`src/rtl/hex_disp_pkg.sv`:
```
`default_nettype none
// ============================================================================
// Module   : hex_disp_pkg
// Brief    : Shared types and segment constants for the hex display controller.
// Revision : 1.0 - initial release
// ============================================================================
package hex_disp_pkg;

    localparam logic [6:0] SEG_BLANK = 7'b1111111;
    localparam logic [6:0] SEG_DASH  = 7'b0111111;

    // One displayed digit: nibble plus override flags (blank wins over dash)
    typedef struct packed {
        logic       blank;
        logic       dash;
        logic [3:0] val;
    } digit_code_t;

    typedef enum logic [1:0] {
        IDLE    = 2'd0,
        CONVERT = 2'd1,
        UPDATE  = 2'd2
    } state_t;

endpackage
`default_nettype wire

```
`src/rtl/hex_seg_decode.sv`:
```
`default_nettype none
// ============================================================================
// Module   : hex_seg_decode
// Brief    : Digit code to active-low 7-segment pattern, bit order g..a.
// Revision : 1.0 - initial release
// ============================================================================
module hex_seg_decode
    import hex_disp_pkg::*;
(
    input  digit_code_t i_code,
    output logic [6:0]  o_seg
);

    always_comb begin
        o_seg = SEG_BLANK;
        if (i_code.blank) begin
            o_seg = SEG_BLANK;
        end else if (i_code.dash) begin
            o_seg = SEG_DASH;
        end else begin
            case (i_code.val)
                4'h0: o_seg = 7'b1000000;
                4'h1: o_seg = 7'b1111001;
                4'h2: o_seg = 7'b0100100;
                4'h3: o_seg = 7'b0110000;
                4'h4: o_seg = 7'b0011001;
                4'h5: o_seg = 7'b0010010;
                4'h6: o_seg = 7'b0000010;
                4'h7: o_seg = 7'b1111000;
                4'h8: o_seg = 7'b0000000;
                4'h9: o_seg = 7'b0011000;
                4'hA: o_seg = 7'b0001000;
                4'hB: o_seg = 7'b0000011;
                4'hC: o_seg = 7'b1000110;
                4'hD: o_seg = 7'b0100001;
                4'hE: o_seg = 7'b0000110;
                4'hF: o_seg = 7'b0001110;
                default: o_seg = SEG_BLANK;
            endcase
        end
    end

endmodule
`default_nettype wire

```
`src/rtl/hex_display_ctrl.sv`:
```
`default_nettype none
// ============================================================================
// Module   : hex_display_ctrl
// Brief    : Multi-digit active-low 7-segment controller, hex or decimal
//            (double-dabble) with LZ suppression, enables, blink, overflow.
// Revision : 1.0 - initial release
// ============================================================================
module hex_display_ctrl
    import hex_disp_pkg::*;
#(
    parameter int NUM_DIGITS = 6,
    parameter int BLINK_HALF = 25_000_000
) (
    input  logic                      clk,
    input  logic                      reset,
    input  logic                      load,
    input  logic [4*NUM_DIGITS-1:0]   value,
    input  logic                      dec_mode,
    input  logic                      lz_suppress,
    input  logic [NUM_DIGITS-1:0]     digit_en,
    input  logic [NUM_DIGITS-1:0]     blink_mask,
    output logic [7*NUM_DIGITS-1:0]   HEX,
    output logic                      busy,
    output logic                      overflow
);

    localparam int W          = 4 * NUM_DIGITS;
    localparam int CONV_CNT_W = $clog2(W);
    localparam int BLK_W      = (BLINK_HALF > 1) ? $clog2(BLINK_HALF) : 1;

    localparam logic [CONV_CNT_W-1:0] CONV_LAST = CONV_CNT_W'(W - 1);
    localparam logic [BLK_W-1:0]      BLK_LAST  = BLK_W'(BLINK_HALF - 1);

    state_t                         state_q, state_d;
    logic [CONV_CNT_W-1:0]          cnt_q, cnt_d;
    logic [W-1:0]                   bin_q, bin_d;
    logic [W-1:0]                   bcd_q, bcd_d;
    logic [W-1:0]                   bcd_adj;
    logic                           ovf_acc_q, ovf_acc_d;
    logic                           dec_q, dec_d;
    logic                           lz_q, lz_d;
    logic [NUM_DIGITS-1:0]          en_pend_q, en_pend_d;
    logic [NUM_DIGITS-1:0]          mask_pend_q, mask_pend_d;
    logic [NUM_DIGITS-1:0]          en_q, en_d;
    logic [NUM_DIGITS-1:0]          mask_q, mask_d;
    digit_code_t [NUM_DIGITS-1:0]   digits_q, digits_d, digits_upd;
    logic                           overflow_q, overflow_d;
    logic [7*NUM_DIGITS-1:0]        hex_q, hex_d;
    logic [BLK_W-1:0]               blink_cnt_q, blink_cnt_d;
    logic                           phase_q, phase_d;
    logic [W-1:0]                   src;
    logic                           ovf_show;

    // Add-3 correction applied to every BCD digit before the shift
    always_comb begin
        bcd_adj = bcd_q;
        for (int i = 0; i < NUM_DIGITS; i++) begin
            if (bcd_q[4*i +: 4] >= 4'd5) begin
                bcd_adj[4*i +: 4] = bcd_q[4*i +: 4] + 4'd3;
            end
        end
    end

    // Any bit shifted out of the top digit means value >= 10^NUM_DIGITS
    always_comb begin
        state_d     = state_q;
        cnt_d       = cnt_q;
        bin_d       = bin_q;
        bcd_d       = bcd_q;
        ovf_acc_d   = ovf_acc_q;
        dec_d       = dec_q;
        lz_d        = lz_q;
        en_pend_d   = en_pend_q;
        mask_pend_d = mask_pend_q;
        en_d        = en_q;
        mask_d      = mask_q;
        digits_d    = digits_q;
        overflow_d  = overflow_q;
        case (state_q)
            IDLE: begin
                if (load) begin
                    bin_d       = value;
                    bcd_d       = '0;
                    ovf_acc_d   = 1'b0;
                    cnt_d       = '0;
                    dec_d       = dec_mode;
                    lz_d        = lz_suppress;
                    en_pend_d   = digit_en;
                    mask_pend_d = blink_mask;
                    state_d     = dec_mode ? CONVERT : UPDATE;
                end
            end
            CONVERT: begin
                bcd_d     = {bcd_adj[W-2:0], bin_q[W-1]};
                bin_d     = {bin_q[W-2:0], 1'b0};
                ovf_acc_d = ovf_acc_q | bcd_adj[W-1];
                cnt_d     = cnt_q + CONV_CNT_W'(1);
                if (cnt_q == CONV_LAST) begin
                    state_d = UPDATE;
                end
            end
            UPDATE: begin
                digits_d   = digits_upd;
                en_d       = en_pend_q;
                mask_d     = mask_pend_q;
                overflow_d = ovf_show;
                state_d    = IDLE;
            end
            default: state_d = IDLE;
        endcase
    end

    assign src      = dec_q ? bcd_q : bin_q;
    assign ovf_show = dec_q & ovf_acc_q;

    // Dashes count as significant digits, so overflow disables zero blanking
    always_comb begin
        logic lead;
        digits_upd = '0;
        lead       = lz_q;
        for (int i = NUM_DIGITS - 1; i >= 0; i--) begin
            digits_upd[i].val  = src[4*i +: 4];
            digits_upd[i].dash = ovf_show;
            if (lead && !ovf_show && (i != 0) && (src[4*i +: 4] == 4'd0)) begin
                digits_upd[i].blank = 1'b1;
            end else begin
                lead = 1'b0;
            end
        end
    end

    always_comb begin
        if (blink_cnt_q == BLK_LAST) begin
            blink_cnt_d = '0;
            phase_d     = ~phase_q;
        end else begin
            blink_cnt_d = blink_cnt_q + BLK_W'(1);
            phase_d     = phase_q;
        end
    end

    // Display is built from the next latch contents so an update shows one cycle after UPDATE
    for (genvar g = 0; g < NUM_DIGITS; g++) begin : g_digit
        digit_code_t shown;

        always_comb begin
            shown = digits_d[g];
            if (!en_d[g] || (mask_d[g] && phase_q)) begin
                shown.blank = 1'b1;
            end
        end

        hex_seg_decode u_dec (
            .i_code (shown),
            .o_seg  (hex_d[7*g +: 7])
        );
    end

    always_ff @(posedge clk) begin
        if (reset) begin
            state_q     <= IDLE;
            cnt_q       <= '0;
            bin_q       <= '0;
            bcd_q       <= '0;
            ovf_acc_q   <= 1'b0;
            dec_q       <= 1'b0;
            lz_q        <= 1'b0;
            en_pend_q   <= '0;
            mask_pend_q <= '0;
            en_q        <= '0;
            mask_q      <= '0;
            digits_q    <= '0;
            overflow_q  <= 1'b0;
            hex_q       <= '1;
            blink_cnt_q <= '0;
            phase_q     <= 1'b0;
        end else begin
            state_q     <= state_d;
            cnt_q       <= cnt_d;
            bin_q       <= bin_d;
            bcd_q       <= bcd_d;
            ovf_acc_q   <= ovf_acc_d;
            dec_q       <= dec_d;
            lz_q        <= lz_d;
            en_pend_q   <= en_pend_d;
            mask_pend_q <= mask_pend_d;
            en_q        <= en_d;
            mask_q      <= mask_d;
            digits_q    <= digits_d;
            overflow_q  <= overflow_d;
            hex_q       <= hex_d;
            blink_cnt_q <= blink_cnt_d;
            phase_q     <= phase_d;
        end
    end

    assign HEX      = hex_q;
    assign busy     = (state_q != IDLE);
    assign overflow = overflow_q;

endmodule
`default_nettype wire

```
`config.mk`:
```
export PLATFORM = asap7
export DESIGN_NAME = hex_display_ctrl
export DESIGN_NICKNAME = d
export VERILOG_FILES = /design/src/rtl/hex_disp_pkg.sv /design/src/rtl/hex_seg_decode.sv /design/src/rtl/hex_display_ctrl.sv
export SDC_FILE = /design/constraint.sdc
export NUM_CORES = 1
export LEC_CHECK = 0
export BUFFER_PORTS_ARGS = -buffer_cell BUFx2_ASAP7_75t_R
export CORE_MARGIN = 2.5
export CORE_UTILIZATION = 45
export CORNER = TC
export CTS_BUF_LIST = BUFx4_ASAP7_75t_R BUFx8_ASAP7_75t_R BUFx16f_ASAP7_75t_R
export DETAILED_ROUTE_END_ITERATION = 8
export PLACE_DENSITY = 0.65
export REMOVE_ABC_BUFFERS = 1
export SYNTH_ARGS = -nofsm -noshare
export SYNTH_HDL_FRONTEND = slang
export SYNTH_SLANG_ARGS = --single-unit
```
`constraint.sdc`:
```
# times in ps, capacitances in fF
create_clock -name clk -period 434 [get_ports clk]
set_input_delay 43.4 -clock clk [delete_from_list [all_inputs] [get_ports clk]]
set_output_delay 43.4 -clock clk [all_outputs]
set_load 2 [all_outputs]
```
# Word level (Yosys, flattened, before mapping)
# Memory sizes are Yosys's and may differ from the RTL's.
# Cells that the tools add are included.
[word_totals]
regBits = 187
mem_bits_ro = 672
output_inout_bits = 44
wordCells = 169
mem_count = 6
[memory_table]
columns = ["name", "depth", "word_bits", "read_ports", "rd_clocked_by_memory_dff", "write_ports", "line", "source"]
rows = [
  ["(no name shown)", 16, 7, 1, 0, 0, "hex_seg_decode.sv:21", "case (i_code.val)"],
  ["(no name shown)", 16, 7, 1, 0, 0, "hex_seg_decode.sv:21", ""],
  ["(no name shown)", 16, 7, 1, 0, 0, "hex_seg_decode.sv:21", ""],
  ["(no name shown)", 16, 7, 1, 0, 0, "hex_seg_decode.sv:21", ""],
  ["(no name shown)", 16, 7, 1, 0, 0, "hex_seg_decode.sv:21", ""],
  ["(no name shown)", 16, 7, 1, 0, 0, "hex_seg_decode.sv:21", ""],
]
[classes]
n_addsub = 8
n_lt_le_gt_ge = 6
n_eq_ne = 6
mux = 43
n_bitwise = 3
n_reduce_logical = 53
[ops]
columns = ["cell", "n"]
rows = [
  ["24-bit one-hot mux with 2 select lines", 2],
  ["24-bit 2-to-1 mux", 3],
  ["7-bit 2-to-1 mux", 6],
  ["36-bit 2-to-1 mux", 1],
  ["25-bit by 1-bit adder with 25-bit output (second input constant)", 1],
  ["25-bit == test (second input constant)", 1],
  ["4-bit by 2-bit adder with 4-bit output (second input constant)", 6],
  ["4-bit by 3-bit >= comparator with 1-bit output (second input constant)", 6],
  ["4-bit 2-to-1 mux", 6],
  ["4-bit zero test", 5],
  ["3-bit OR reduction", 6],
  ["1-bit logical AND", 16],
  ["1-bit 2-to-1 mux", 16],
  ["2-bit OR reduction", 7],
  ["6-bit 2-to-1 mux", 2],
  ["5-bit one-hot mux with 2 select lines", 1],
  ["1-bit zero test", 7],
  ["1-bit logical OR", 6],
  ["2-bit 2-to-1 mux", 3],
  ["2-bit AND reduction", 3],
  ["5-bit by 1-bit adder with 5-bit output (second input constant)", 1],
  ["5-bit == test (second input constant)", 1],
  ["5-bit 2-to-1 mux", 1],
  ["2-bit != test (second input constant)", 2],
  ["other kinds (9)", 10],
]

# Depth between registers and ports, before layout
# Gate-level depths: netlist of run 1.
[logic_depth]
word_depth = 20
depth_mapped = 9
ltp_nobuf = 6

# By module
# Synthesis of run 1 repeated with hierarchy kept, for this count alone.
[unflattened]
cells_unflattened = 1170
hier_area_um2 = 145.683
[by_module_without_submodules]
columns = ["mod", "instances", "cells_each", "area_each_um2"]
rows = [
  ["hex_display_ctrl", 1, 929, 122.005],
  ["hex_seg_decode (g_digit[0].u_dec ...)", 5, 40, 3.907],
  ["hex_seg_decode (g_digit[3].u_dec)", 1, 41, 4.141],
]

# Least setup slack after synthesis of run 1
# No wires, ideal clock.
[synth_path]
path_kind = "flip-flop to flip-flop"
start = "reg blink_cnt_q[0]"
end = "reg blink_cnt_q[21]"
setup_ps = 14.8
t_arrival_ps = 345.4
t_required_ps = 419.2
setup_slack_ps = 73.7
stages_incl_launch_ff = 8
cell_sequence = "DFFHQNx1 -> OR5x1 -> OR5x1 -> BUFx3 -> OR4x1 -> OR3x1 -> XOR2x2 -> AND2x4"
[synth_between]
elab_chain_cells = 2
elab_cells_between_ends = 3
[synth_rtl]
columns = ["element", "line", "source"]
rows = [
  ["from (decl)", "hex_display_ctrl.sv:49", "logic [BLK_W-1:0] blink_cnt_q, blink_cnt_d;"],
  ["from (signal assigned)", "hex_display_ctrl.sv:192", "blink_cnt_q <= blink_cnt_d;"],
  ["branches (longest 2 deep; another with 25-bit by 1-bit adder with 25-bit output)", "-", ""],
]
# Parallel ways; which one is timed is not known.
# A chain may end at the register's enable or synchronous reset.

# Worst setup path after layout of run 1
[layout_path]
start = "reg state_q[0]"
end = "reg hex_q[0], in the netlist HEX[0]"
[layout_between]
elab_chain_cells = 6
elab_cells_between_ends = 10
[layout_rtl]
columns = ["element", "line", "source"]
rows = [
  ["from (decl)", "hex_display_ctrl.sv:34", "state_t state_q, state_d;"],
  ["from (signal assigned)", "hex_display_ctrl.sv:178", "state_q <= state_d;"],
  ["2-bit == test (*)", "hex_display_ctrl.sv:79", "case (state_q)"],
  ["branches (longest 5 deep; another with memory 16 x 7 bit)", "-", ""],
  ["to (signal assigned)", "hex_display_ctrl.sv:174", "hex_q <= '1;"],
  ["to (signal assigned)", "hex_display_ctrl.sv:191", "hex_q <= hex_d;"],
  ["to (decl)", "hex_display_ctrl.sv:48", "logic [7*NUM_DIGITS-1:0] hex_q, hex_d;"],
]
# Every way passes the cells marked *.

==> run summary, run 1 <==
Status = finished clean
Buffers & Inverters on Critical Path = 2
Post-route clock period utilization = 87.3%
Boundary Pins = 85
# Post-CTS Setup Buffers = 0
Yosys reg bits = 187
Slowest stage delay, CP = 82 ps
Mapped Area = 142 µm²
Register area share after synthesis = 38.3%
Routed wire length = 2.89 mm
Synth cell count leaders = 187 x DFFHQNx1, 112 x AO21x1, 91 x AND2x2
Pre-CTS setup slack = 58.5 ps
Crit path cell chain = INVx2 -> BUFx3 -> OA21x2 -> AO21x1 -> XNOR2x2 -> AO21x1 -> AO221x1
Vias in the first global route = 9057
Worst EP required = 535 ps
Port Buf Inserts = 84
Crit path setup slack, layout = 55.0 ps
DP Wirelength = 1.98 mm
Peak Freq = 2640 MHz
Worst hold path cell count = 6
Core Rows = 65
Most frequent CP cell = AO21x1
Post-Place Cells = 1244
Cell taking the most area after synthesis = DFFHQNx1
GRT Util Overall = 6.63%
GPL Wtd Cong = 0.540
Post-synth top area share = 38.3%
RSZ-0062 raised after global routing = false
Remaining antenna violation count = 0
CP Launch Point = state_q[0]
DR iter-0 viols = 247
P&R area growth vs syn = 14.1%
Die Height = 22.8 µm
Primary FF master, synth = DFFHQNx1
Global-route wire length before repair = 4.53 mm
Die Wd = 22.8 µm
Die area = 519 µm²
Sequential power share = 40.1%
Endpoints failing hold = 0
CP max stage cell = DFFHQNx1
Setup TNS Final = 0 ps
Top cell family by delay on the critical path = compound AO/OA/AOI/OAI gates
Final Non-Filler Cells = 1372
Worst-Margin Slew = 173 ps
Power Density = 8810 nW/µm²
Core ar. = 311 µm²
# clock sinks = 187
Clock power frac = 38.0%
Tot Pwr = 1.43 mW
Vias per cell = 7.36
Hold EP = state_q[1]
Share of post-route cells with drive strength above 1 = 38.0%
Switching power = 0.419 mW
Post-route DRC = 0
Most frequent cell after synthesis = DFFHQNx1
Top post-synthesis cells by area = DFFHQNx1 38%, AO21x1 6.9%, AND2x2 5.6%
Max clock buf depth = 2
CTS buffer count = 17
CP endpoint kind = register
Max Cap Violations = 0
Final setup viols = 0
Initial Util = 45.8%
Mean cell area of the mapped netlist = 0.129 µm²
Crit path DAT = 480 ps
VDD IR max = 0.00383 V
CTS resizes = 0
Final layout net count = 1270
Critical path class = register to register
Combinational Power Share = 21.9%
Flop2flop setup slack = 55 ps
Number of filler cells placed in the layout = 1586
Post-route minimum period = 379 ps
Drt wl/cell = 2.11 µm
Largest fanout on the critical path = 17
First-pass DRT Iterations = 4
Leakage = 145 nW
YS warnings = 1
Pins over their slew limit = 0
Largest net degree at the start of global routing = 50
Clock skew = 8.12 ps
Post-synthesis async set-or-reset flop share = 0%
Clock Latency Late Sink = 110 ps
Congestion Overflow GR = 0
CTS H-tree depth = 4
Worst r2r src = state_q[0]
Routed vias = 10100
Cells after Synth = 1102
Min-Delay Startpoint = dec_mode
CP startpoint kind = register
CTS tree = done
Sw frac = 29.3%
Distinct cells, synth = 37
Clk slew on worst S/H paths = 17 ps
Post-CTS Hold Fix Bufs = 95
# diodes = 0
Worst hold path type = input pin to register
Root Driver = BUFx4
Slew headroom = 46.1%
R2R cell count = 7
Int Power = 1.01 mW
Worst r2r dst = HEX[0]
==> state kept, by name, indices dropped and copies added, names as in the netlist, 2 cells and up <==
signal / cells
mask_pend_q: 6
state_q: 2
en_pend_q: 6
digits_q: 36
cnt_q: 5
mask_q: 6
bin_q: 24
HEX: 42
blink_cnt_q: 25
bcd_q: 24
en_q: 6
==> layer usage <==
| metal | track usage [%] | share of wire [%] | wire [µm] | up-vias |
|---|---|---|---|---|
| M1 | - | - | - | 4081 |
| M2 | 15.9 | 42 | 1220 | 5525 |
| M3 | 12.8 | 47 | 1370 | 423 |
| M4 | 1.94 | 8.1 | 233 | 63 |
| M5 | 1.54 | 2.3 | 66 | 0 |
| M6 | 0 | 0 | 0 | 0 |
| M7 | 0 | 0 | 0 | - |
==> logic make-up (layout without fill, tap and decap cells) <==
logic type | Yosys count | count (layout) | share of synthesized area (%)
fa+ha+maj | 6 | 6 | 0.553
flops | 187 | 187 | 38.3
xor+xnor | 19 | 19 | 2.15
simple gates | 389 | 389 | 24.9
buf+inv | 167 | 307 | 7.02
compound gates | 334 | 334 | 27.1
==> worst register-to-register path, stage delays in order, from the launching register on <==
cell	delay, ps
DFFHQNx1	82
INVx2	55
BUFx3	48
OA21x2	28
AO21x1	58
XNOR2x2	51
AO21x1	20
AO221x1	29
==> layout make-up <==
cell class | count | area [µm²] | area share [%]
Tap cell | 130 | 3.79 | 2.33
Inverter | 76 | 3.35 | 2.07
Timing Repair Buffer | 199 | 15.0 | 9.26
Multi-Input combinational cell | 748 | 77.8 | 47.9
Clock inverter | 13 | 2.08 | 1.28
Sequential cell | 187 | 54.5 | 33.6
Clock buffer | 19 | 5.73 | 3.53
==> layout by cell type, fill, tap and decap left out, types with 5 or more instances in the layout <==
master	instances
OR4x1	8
BUFx2	179
AND4x1	13
OR3x1	44
DFFHQNx1	187
INVx1	74
XNOR2x2	12
OA21x2	50
AND5x1	6
MAJx2	6
NOR2x1	57
BUFx3	16
AND2x2	91
AOI211x1	30
BUFx16f	17
OR2x2	15
AO21x1	112
AO221x1	20
NAND3x1	8
OA211x2	50
AO32x1	5
OAI22x1	13
AOI21x1	32
AO211x2	5
XOR2x2	6
AND3x1	61
OAI21x1	13
NAND2x1	78
==> power by group through the flow <==
stage	clock network, mW	logic [mW]	registers [mW]
finish	0.544	0.313	0.574
global route	0.564	0.328	0.575
CTS	0.548	0.313	0.574
detailed placement	0	0.296	0.591
global placement	0	0.295	0.591
floorplan	0	0.237	0.591
==> stage by stage <==
stage               cell area [µm²]  hold WS (ps)  util, %
floorplan                       136          38.1        -
global placement                148          57.1     47.5
detailed placement              148          57.5     47.5
CTS                             162         0.216     52.2
global route                    162          7.70     52.2
finish                          162          11.3     52.2
==> worst max path at each step <==
stage                     endpoint  slack (ps)  cells past startpoint
after floorplan            HEX[26]         -73                      6
after global placement      HEX[2]          64                      7
after detailed placement    HEX[2]          58                      7
after CTS                   HEX[2]          56                      7
after global routing       HEX[14]          41                      7
final                       HEX[0]          55                      7
Power figures use the tool's default switching activity.
==> run 2, diff against run 1 <==
PLACE_DENSITY = 0.74   (was 0.65)
==> run summary, run 2 (synthesis gave the netlist of run 1 again) <==
Core Rows = 65 (unchanged)
Port Buf Inserts = 84 (unchanged)
Routed vias = 10100 (about the same)
Crit path DAT = 472 ps (was 480 ps)
Final Non-Filler Cells = 1374 (was 1372)
Drt wl/cell = 2.06 µm (was 2.11 µm)
P&R area growth vs syn = 14.5% (was 14.1%)
Peak Freq = 2680 MHz (was 2640 MHz)
Root Driver = BUFx4 (unchanged)
Pins over their slew limit = 0 (unchanged)
Post-route minimum period = 374 ps (was 379 ps)
End point of the critical path = HEX[36] (was HEX[0])
CP endpoint kind = register (unchanged)
DR iter-0 viols = 193 (was 247)
Slowest stage delay, CP = 80 ps (was 82 ps)
Boundary Pins = 85 (unchanged)
Clock Latency Late Sink = 111 ps (was 110 ps)
CTS H-tree depth = 4 (unchanged)
Clk slew on worst S/H paths = 16 ps (was 17 ps)
Max clock buf depth = 2 (unchanged)
Most frequent CP cell = BUFx3 (was AO21x1)
Post-route clock period utilization = 86.1% (was 87.3%)
Worst r2r dst = HEX[36] (was HEX[0])
Final layout net count = 1273 (was 1270)
Die Wd = 22.8 µm (unchanged)
Critical path class = register to register (unchanged)
Die Height = 22.8 µm (unchanged)
GPL Wtd Cong = 0.544 (was 0.540)
Buffers & Inverters on Critical Path = 2 (unchanged)
Worst r2r src = state_q[0] (unchanged)
M2 WL = 1.15 mm (was 1.22 mm)
Tot Pwr = 1.44 mW (was 1.43 mW)
First-pass DRT Iterations = 4 (unchanged)
Status = finished clean (unchanged)
Top cell family by delay on the critical path = compound AO/OA/AOI/OAI gates (unchanged)
Core ar. = 311 µm² (unchanged)
Routed wire length = 2.84 mm (was 2.89 mm)
Flop2flop setup slack = 60 ps (was 55 ps)
# diodes = 0 (unchanged)
Worst EP required = 533 ps (was 535 ps)
GRT Util Overall = 6.58% (was 6.63%)
Congestion Overflow GR = 0 (unchanged)
Die area = 519 µm² (unchanged)
Number of filler cells placed in the layout = 1518 (was 1586)
DP Wirelength = 2.02 mm (was 1.98 mm)
M3 WL = 1.36 mm (was 1.37 mm)
Slew headroom = 48.7% (was 46.1%)
CP startpoint kind = register (unchanged)
CP Launch Point = state_q[0] (unchanged)
# clock sinks = 187 (unchanged)
Final setup viols = 0 (unchanged)
Commonest cells after routing, fill and taps aside = 187 x DFFHQNx1, 177 x BUFx2, 112 x AO21x1 (was 187 x DFFHQNx1, 179 x BUFx2, 112 x AO21x1)
Initial Util = 45.8% (unchanged)
Largest net degree at the start of global routing = 46 (was 50)
Stages on worst setup path = 7 (unchanged)
Layout Utilization = 52.4% (was 52.2%)
Max reg flops = 42 (unchanged)
Global-route wire length before repair = 4.52 mm (was 4.53 mm)
RSZ-0062 raised after global routing = false (unchanged)
CTS tree = done (unchanged)
Worst hold path type = input pin to register (unchanged)
Remaining antenna violation count = 0 (unchanged)
Largest fanout on the critical path = 16 (was 17)
Vias per cell = 7.38 (was 7.36)
WL M4 = 271 µm (was 233 µm)
Share of post-route cells with drive strength above 1 = 38.0% (about the same)
R2R cell count = 7 (unchanged)
Post-Place Cells = 1249 (was 1244)
Power Density = 8860 nW/µm² (was 8810 nW/µm²)
Max Cap Violations = 0 (unchanged)
Leakage = 146 nW (was 145 nW)
Final hold slack = 3.67 ps (was 11.3 ps)
Post-route DRC = 0 (unchanged)
Crit path cell chain = BUFx3 -> NAND2x1 -> BUFx3 -> OAI21x1 -> NOR2x1 -> AO21x1 -> AO221x1 (was INVx2 -> BUFx3 -> OA21x2 -> AO21x1 -> XNOR2x2 -> AO21x1 -> AO221x1)
Most common cell after layout, fill and taps aside = DFFHQNx1 (unchanged)
Endpoints failing hold = 0 (unchanged)
Clock skew = 8.95 ps (was 8.12 ps)
Setup TNS Final = 0 ps (unchanged)
Worst-Margin Slew = 164 ps (was 173 ps)
CTS buffer count = 17 (unchanged)
Vias in the first global route = 9234 (was 9057)
CP max stage cell = DFFHQNx1 (unchanged)
VDD IR max = 0.00413 V (was 0.00383 V)
[run 2: worst min-delay path by stage]
stage	startpoint	endpoint	slack [ps]	cells past startpoint
global placement	en_q[0]	en_q[0]	57	1
global route	digit_en[2]	en_pend_q[2]	0.6	4
finish	digit_en[2]	en_pend_q[2]	4	4
detailed placement	en_q[0]	en_q[0]	57	1
CTS	blink_mask[1]	mask_pend_q[1]	0.05	4
floorplan	reset	bcd_q[11]	38	1
[run 2: power by group]
part           switching [mW]  total, mW  internal (mW)
registers              0.0176      0.574          0.556
logic                   0.163      0.313          0.150
clock network           0.218      0.556          0.338
total                   0.399       1.44           1.04
[run 2: worst reg2reg max path, stage delays in order (launching register included)]
cell	delay [ps]
DFFHQNx1	80
BUFx3	46
NAND2x1	41
BUFx3	44
OAI21x1	61
NOR2x1	34
AO21x1	27
AO221x1	31
[run 2: what timing repair did]
| action | CTS | global route |
|---|---|---|
| resized for setup | 0 | 0 |
| hold buffers | 88 | 6 |
| setup buffers | 0 | 0 |
| endpoints found under the hold margin | 51 | 6 |
[run 2: final cells by class]
type                            instances  area [µm²]  area share, %
Sequential cell                       187        54.5           33.5
Multi-Input combinational cell        748        77.8           47.8
Timing Repair Buffer                  202        15.4           9.47
Clock inverter                          8        1.41          0.868
Inverter                               76        3.34           2.05
Tap cell                              130        3.79           2.33
Clock buffer                           23        6.65           4.08
[run 2: metrics by stage]
step,worst slack (ps),area (µm²)
global route,53.2,163
CTS,66.7,163
detailed placement,74.4,148
finish,60.5,163
floorplan,-73.0,136
global placement,77.1,148
[run 2: layer usage]
layer / part of all wire, % / GRT usage [%] / vias to the layer above
M1: - / - / 4086
M2: 40 / 15.6 / 5498
M3: 48 / 12.8 / 492
M4: 9.6 / 2.06 / 63
M5: 2.1 / 1.47 / 0
M6: 0 / 0 / 0
M7: 0 / 0 / -
==> run 3, diff against run 2 <==
CORE_UTILIZATION = 25   (was 45)
PLACE_DENSITY = 0.51   (was 0.74)
==> run summary, run 3 (synthesis gave the netlist of run 1 again) <==
Pins over their slew limit = 0 (unchanged)
GPL Wtd Cong = 0.521 (was 0.544)
First-pass DRT Iterations = 4 (unchanged)
Largest fanout on the critical path = 17 (was 16)
Routed vias = 9808 (was 10100)
Post-route DRC = 0 (unchanged)
GRT Util Overall = 4.69% (was 6.58%)
Largest net degree at the start of global routing = 58 (was 46)
Core Rows = 87 (was 65)
CTS tree = done (unchanged)
Drt wl/cell = 2.41 µm (was 2.06 µm)
DR iter-0 viols = 235 (was 193)
# clock sinks = 187 (unchanged)
Final layout net count = 1194 (was 1273)
Clk slew on worst S/H paths = 16 ps (about the same)
Routed wire length = 3.22 mm (was 2.84 mm)
Clock Latency Late Sink = 86 ps (was 111 ps)
Crit path DAT = 446 ps (was 472 ps)
Commonest cells after routing, fill and taps aside = 187 x DFFHQNx1, 112 x AO21x1, 102 x BUFx2 (was 187 x DFFHQNx1, 177 x BUFx2, 112 x AO21x1)
Top cell family by delay on the critical path = buffers and inverters (was compound AO/OA/AOI/OAI gates)
Boundary Pins = 85 (unchanged)
Crit path setup slack, layout = 61.2 ps (was 60.5 ps)
Most common cell after layout, fill and taps aside = DFFHQNx1 (unchanged)
Final hold slack = 5.10 ps (was 3.67 ps)
M2 usage = 11.1% (was 15.6%)
CTS buffer count = 17 (unchanged)
Pre-CTS setup slack = 68.5 ps (was 74.4 ps)
Die Wd = 28.9 µm (was 22.8 µm)
Core ar. = 559 µm² (was 311 µm²)
Final setup viols = 0 (unchanged)
Max Cap Violations = 0 (unchanged)
Remaining antenna violation count = 0 (unchanged)
CP startpoint kind = register (unchanged)
Area of the multi-input gates = 77.8 µm² (unchanged)
# diodes = 0 (unchanged)
Leakage = 140 nW (was 146 nW)
RSZ-0062 raised after global routing = false (unchanged)
Share of post-route cells with drive strength above 1 = 34.0% (was 38.0%)
Slew headroom = 45.5% (was 48.7%)
CTS H-tree depth = 4 (unchanged)
Max clock buf depth = 2 (unchanged)
Crit path cell chain = INVx2 -> BUFx6f -> OA21x2 -> AO21x1 -> XNOR2x2 -> AND2x2 -> OR4x1 (was BUFx3 -> NAND2x1 -> BUFx3 -> OAI21x1 -> NOR2x1 -> AO21x1 -> AO221x1)
M4 Usage GRT = 1.48% (was 2.06%)
Peak Freq = 2680 MHz (about the same)
Worst EP required = 507 ps (was 533 ps)
CP max stage cell = DFFHQNx1 (unchanged)
P&R area growth vs syn = 12.5% (was 14.5%)
Vias in the first global route = 8836 (was 9234)
Global-route wire length before repair = 4.90 mm (was 4.52 mm)
Die area = 833 µm² (was 519 µm²)
Number of filler cells placed in the layout = 2552 (was 1518)
Buffers & Inverters on Critical Path = 2 (unchanged)
CP endpoint kind = register (unchanged)
Vias per cell = 7.32 (was 7.38)
Max reg flops = 42 (unchanged)
Initial Util = 25.4% (was 45.8%)
Die Height = 28.9 µm (was 22.8 µm)
Reg area = 54.5 µm² (unchanged)
Port Buf Inserts = 84 (unchanged)
Status = finished clean (unchanged)
Worst hold path type = input pin to register (unchanged)
Worst-Margin Slew = 174 ps (was 164 ps)
Slowest stage delay, CP = 82 ps (was 80 ps)
Global route hottest layer = M2 (unchanged)
Congestion Overflow GR = 0 (unchanged)
M3 Use GR = 8.72% (was 12.8%)
Post-route minimum period = 373 ps (was 374 ps)
Critical path class = register to register (unchanged)
DP Wirelength = 2.30 mm (was 2.02 mm)
Endpoints failing hold = 0 (unchanged)
Post-route clock period utilization = 85.9% (was 86.1%)
Power Density = 9050 nW/µm² (was 8860 nW/µm²)
VDD IR max = 0.00325 V (was 0.00413 V)
Root Driver = BUFx8 (was BUFx4)
Clock skew = 9.89 ps (was 8.95 ps)
==> run 3: power breakdown <==
group	internal, mW	leakage, nW	total [mW]	switching [mW]
clock	0.298	11.7	0.571	0.274
sequential	0.556	41.2	0.576	0.0190
combinational	0.140	87.5	0.302	0.162
==> run 3: path summary, 6_finish.rpt <==
path / from / to / slack, ps / cells past startpoint
setup / recovery: state_q[0] / HEX[7] / 61 / 7
hold / removal: value[14] / bin_q[14] / 5 / 4
setup reg to reg: state_q[0] / HEX[7] / 61 / 7
hold reg to reg: bin_q[1] / bin_q[2] / 56 / 1
==> run 3: tightest hold or removal path, cell delays in order <==
cell and delay [ps]:
BUFx2 15, NAND2x1 10, OA211x2 23, AOI211x1 9
==> run 3: metrics by stage <==
step                      cells  instance area (µm²)  total power [mW]  setup TNS, ps  utilization (%)
final                      1340                  160              1.45              0             28.6
after global placement     1289                  149             0.893              0             26.6
after CTS                  1340                  160              1.46              0             28.6
after global routing       1340                  160              1.49              0             28.6
after detailed placement   1289                  149             0.893              0             26.6
after floorplan            1011                  136             0.829          -2357                -
==> run 3: what timing repair did <==
| item | in CTS | in global routing |
|---|---|---|
| gates resized for setup | 0 | 0 |
| hold buffers | 19 | 0 |
| endpoints found under the hold margin | 19 | 0 |
| setup buffers | 0 | 0 |
==> run 3: area by class of cell <==
type	count	area share [%]
repair buffers	123	5.94
clock buffers	17	3.31
multi-input cells	748	48.6
flip-flops and latches	187	34.1
well taps	174	3.17
inverters	76	2.09
clock inverters	15	2.82
==> run 3: routing by layer <==
| layer | up-vias | wire length (µm) |
|---|---|---|
| M7 | - | 0 |
| M6 | 0 | 0 |
| M5 | 0 | 92 |
| M4 | 66 | 206 |
| M3 | 385 | 1510 |
| M2 | 5429 | 1420 |
| M1 | 3928 | - |
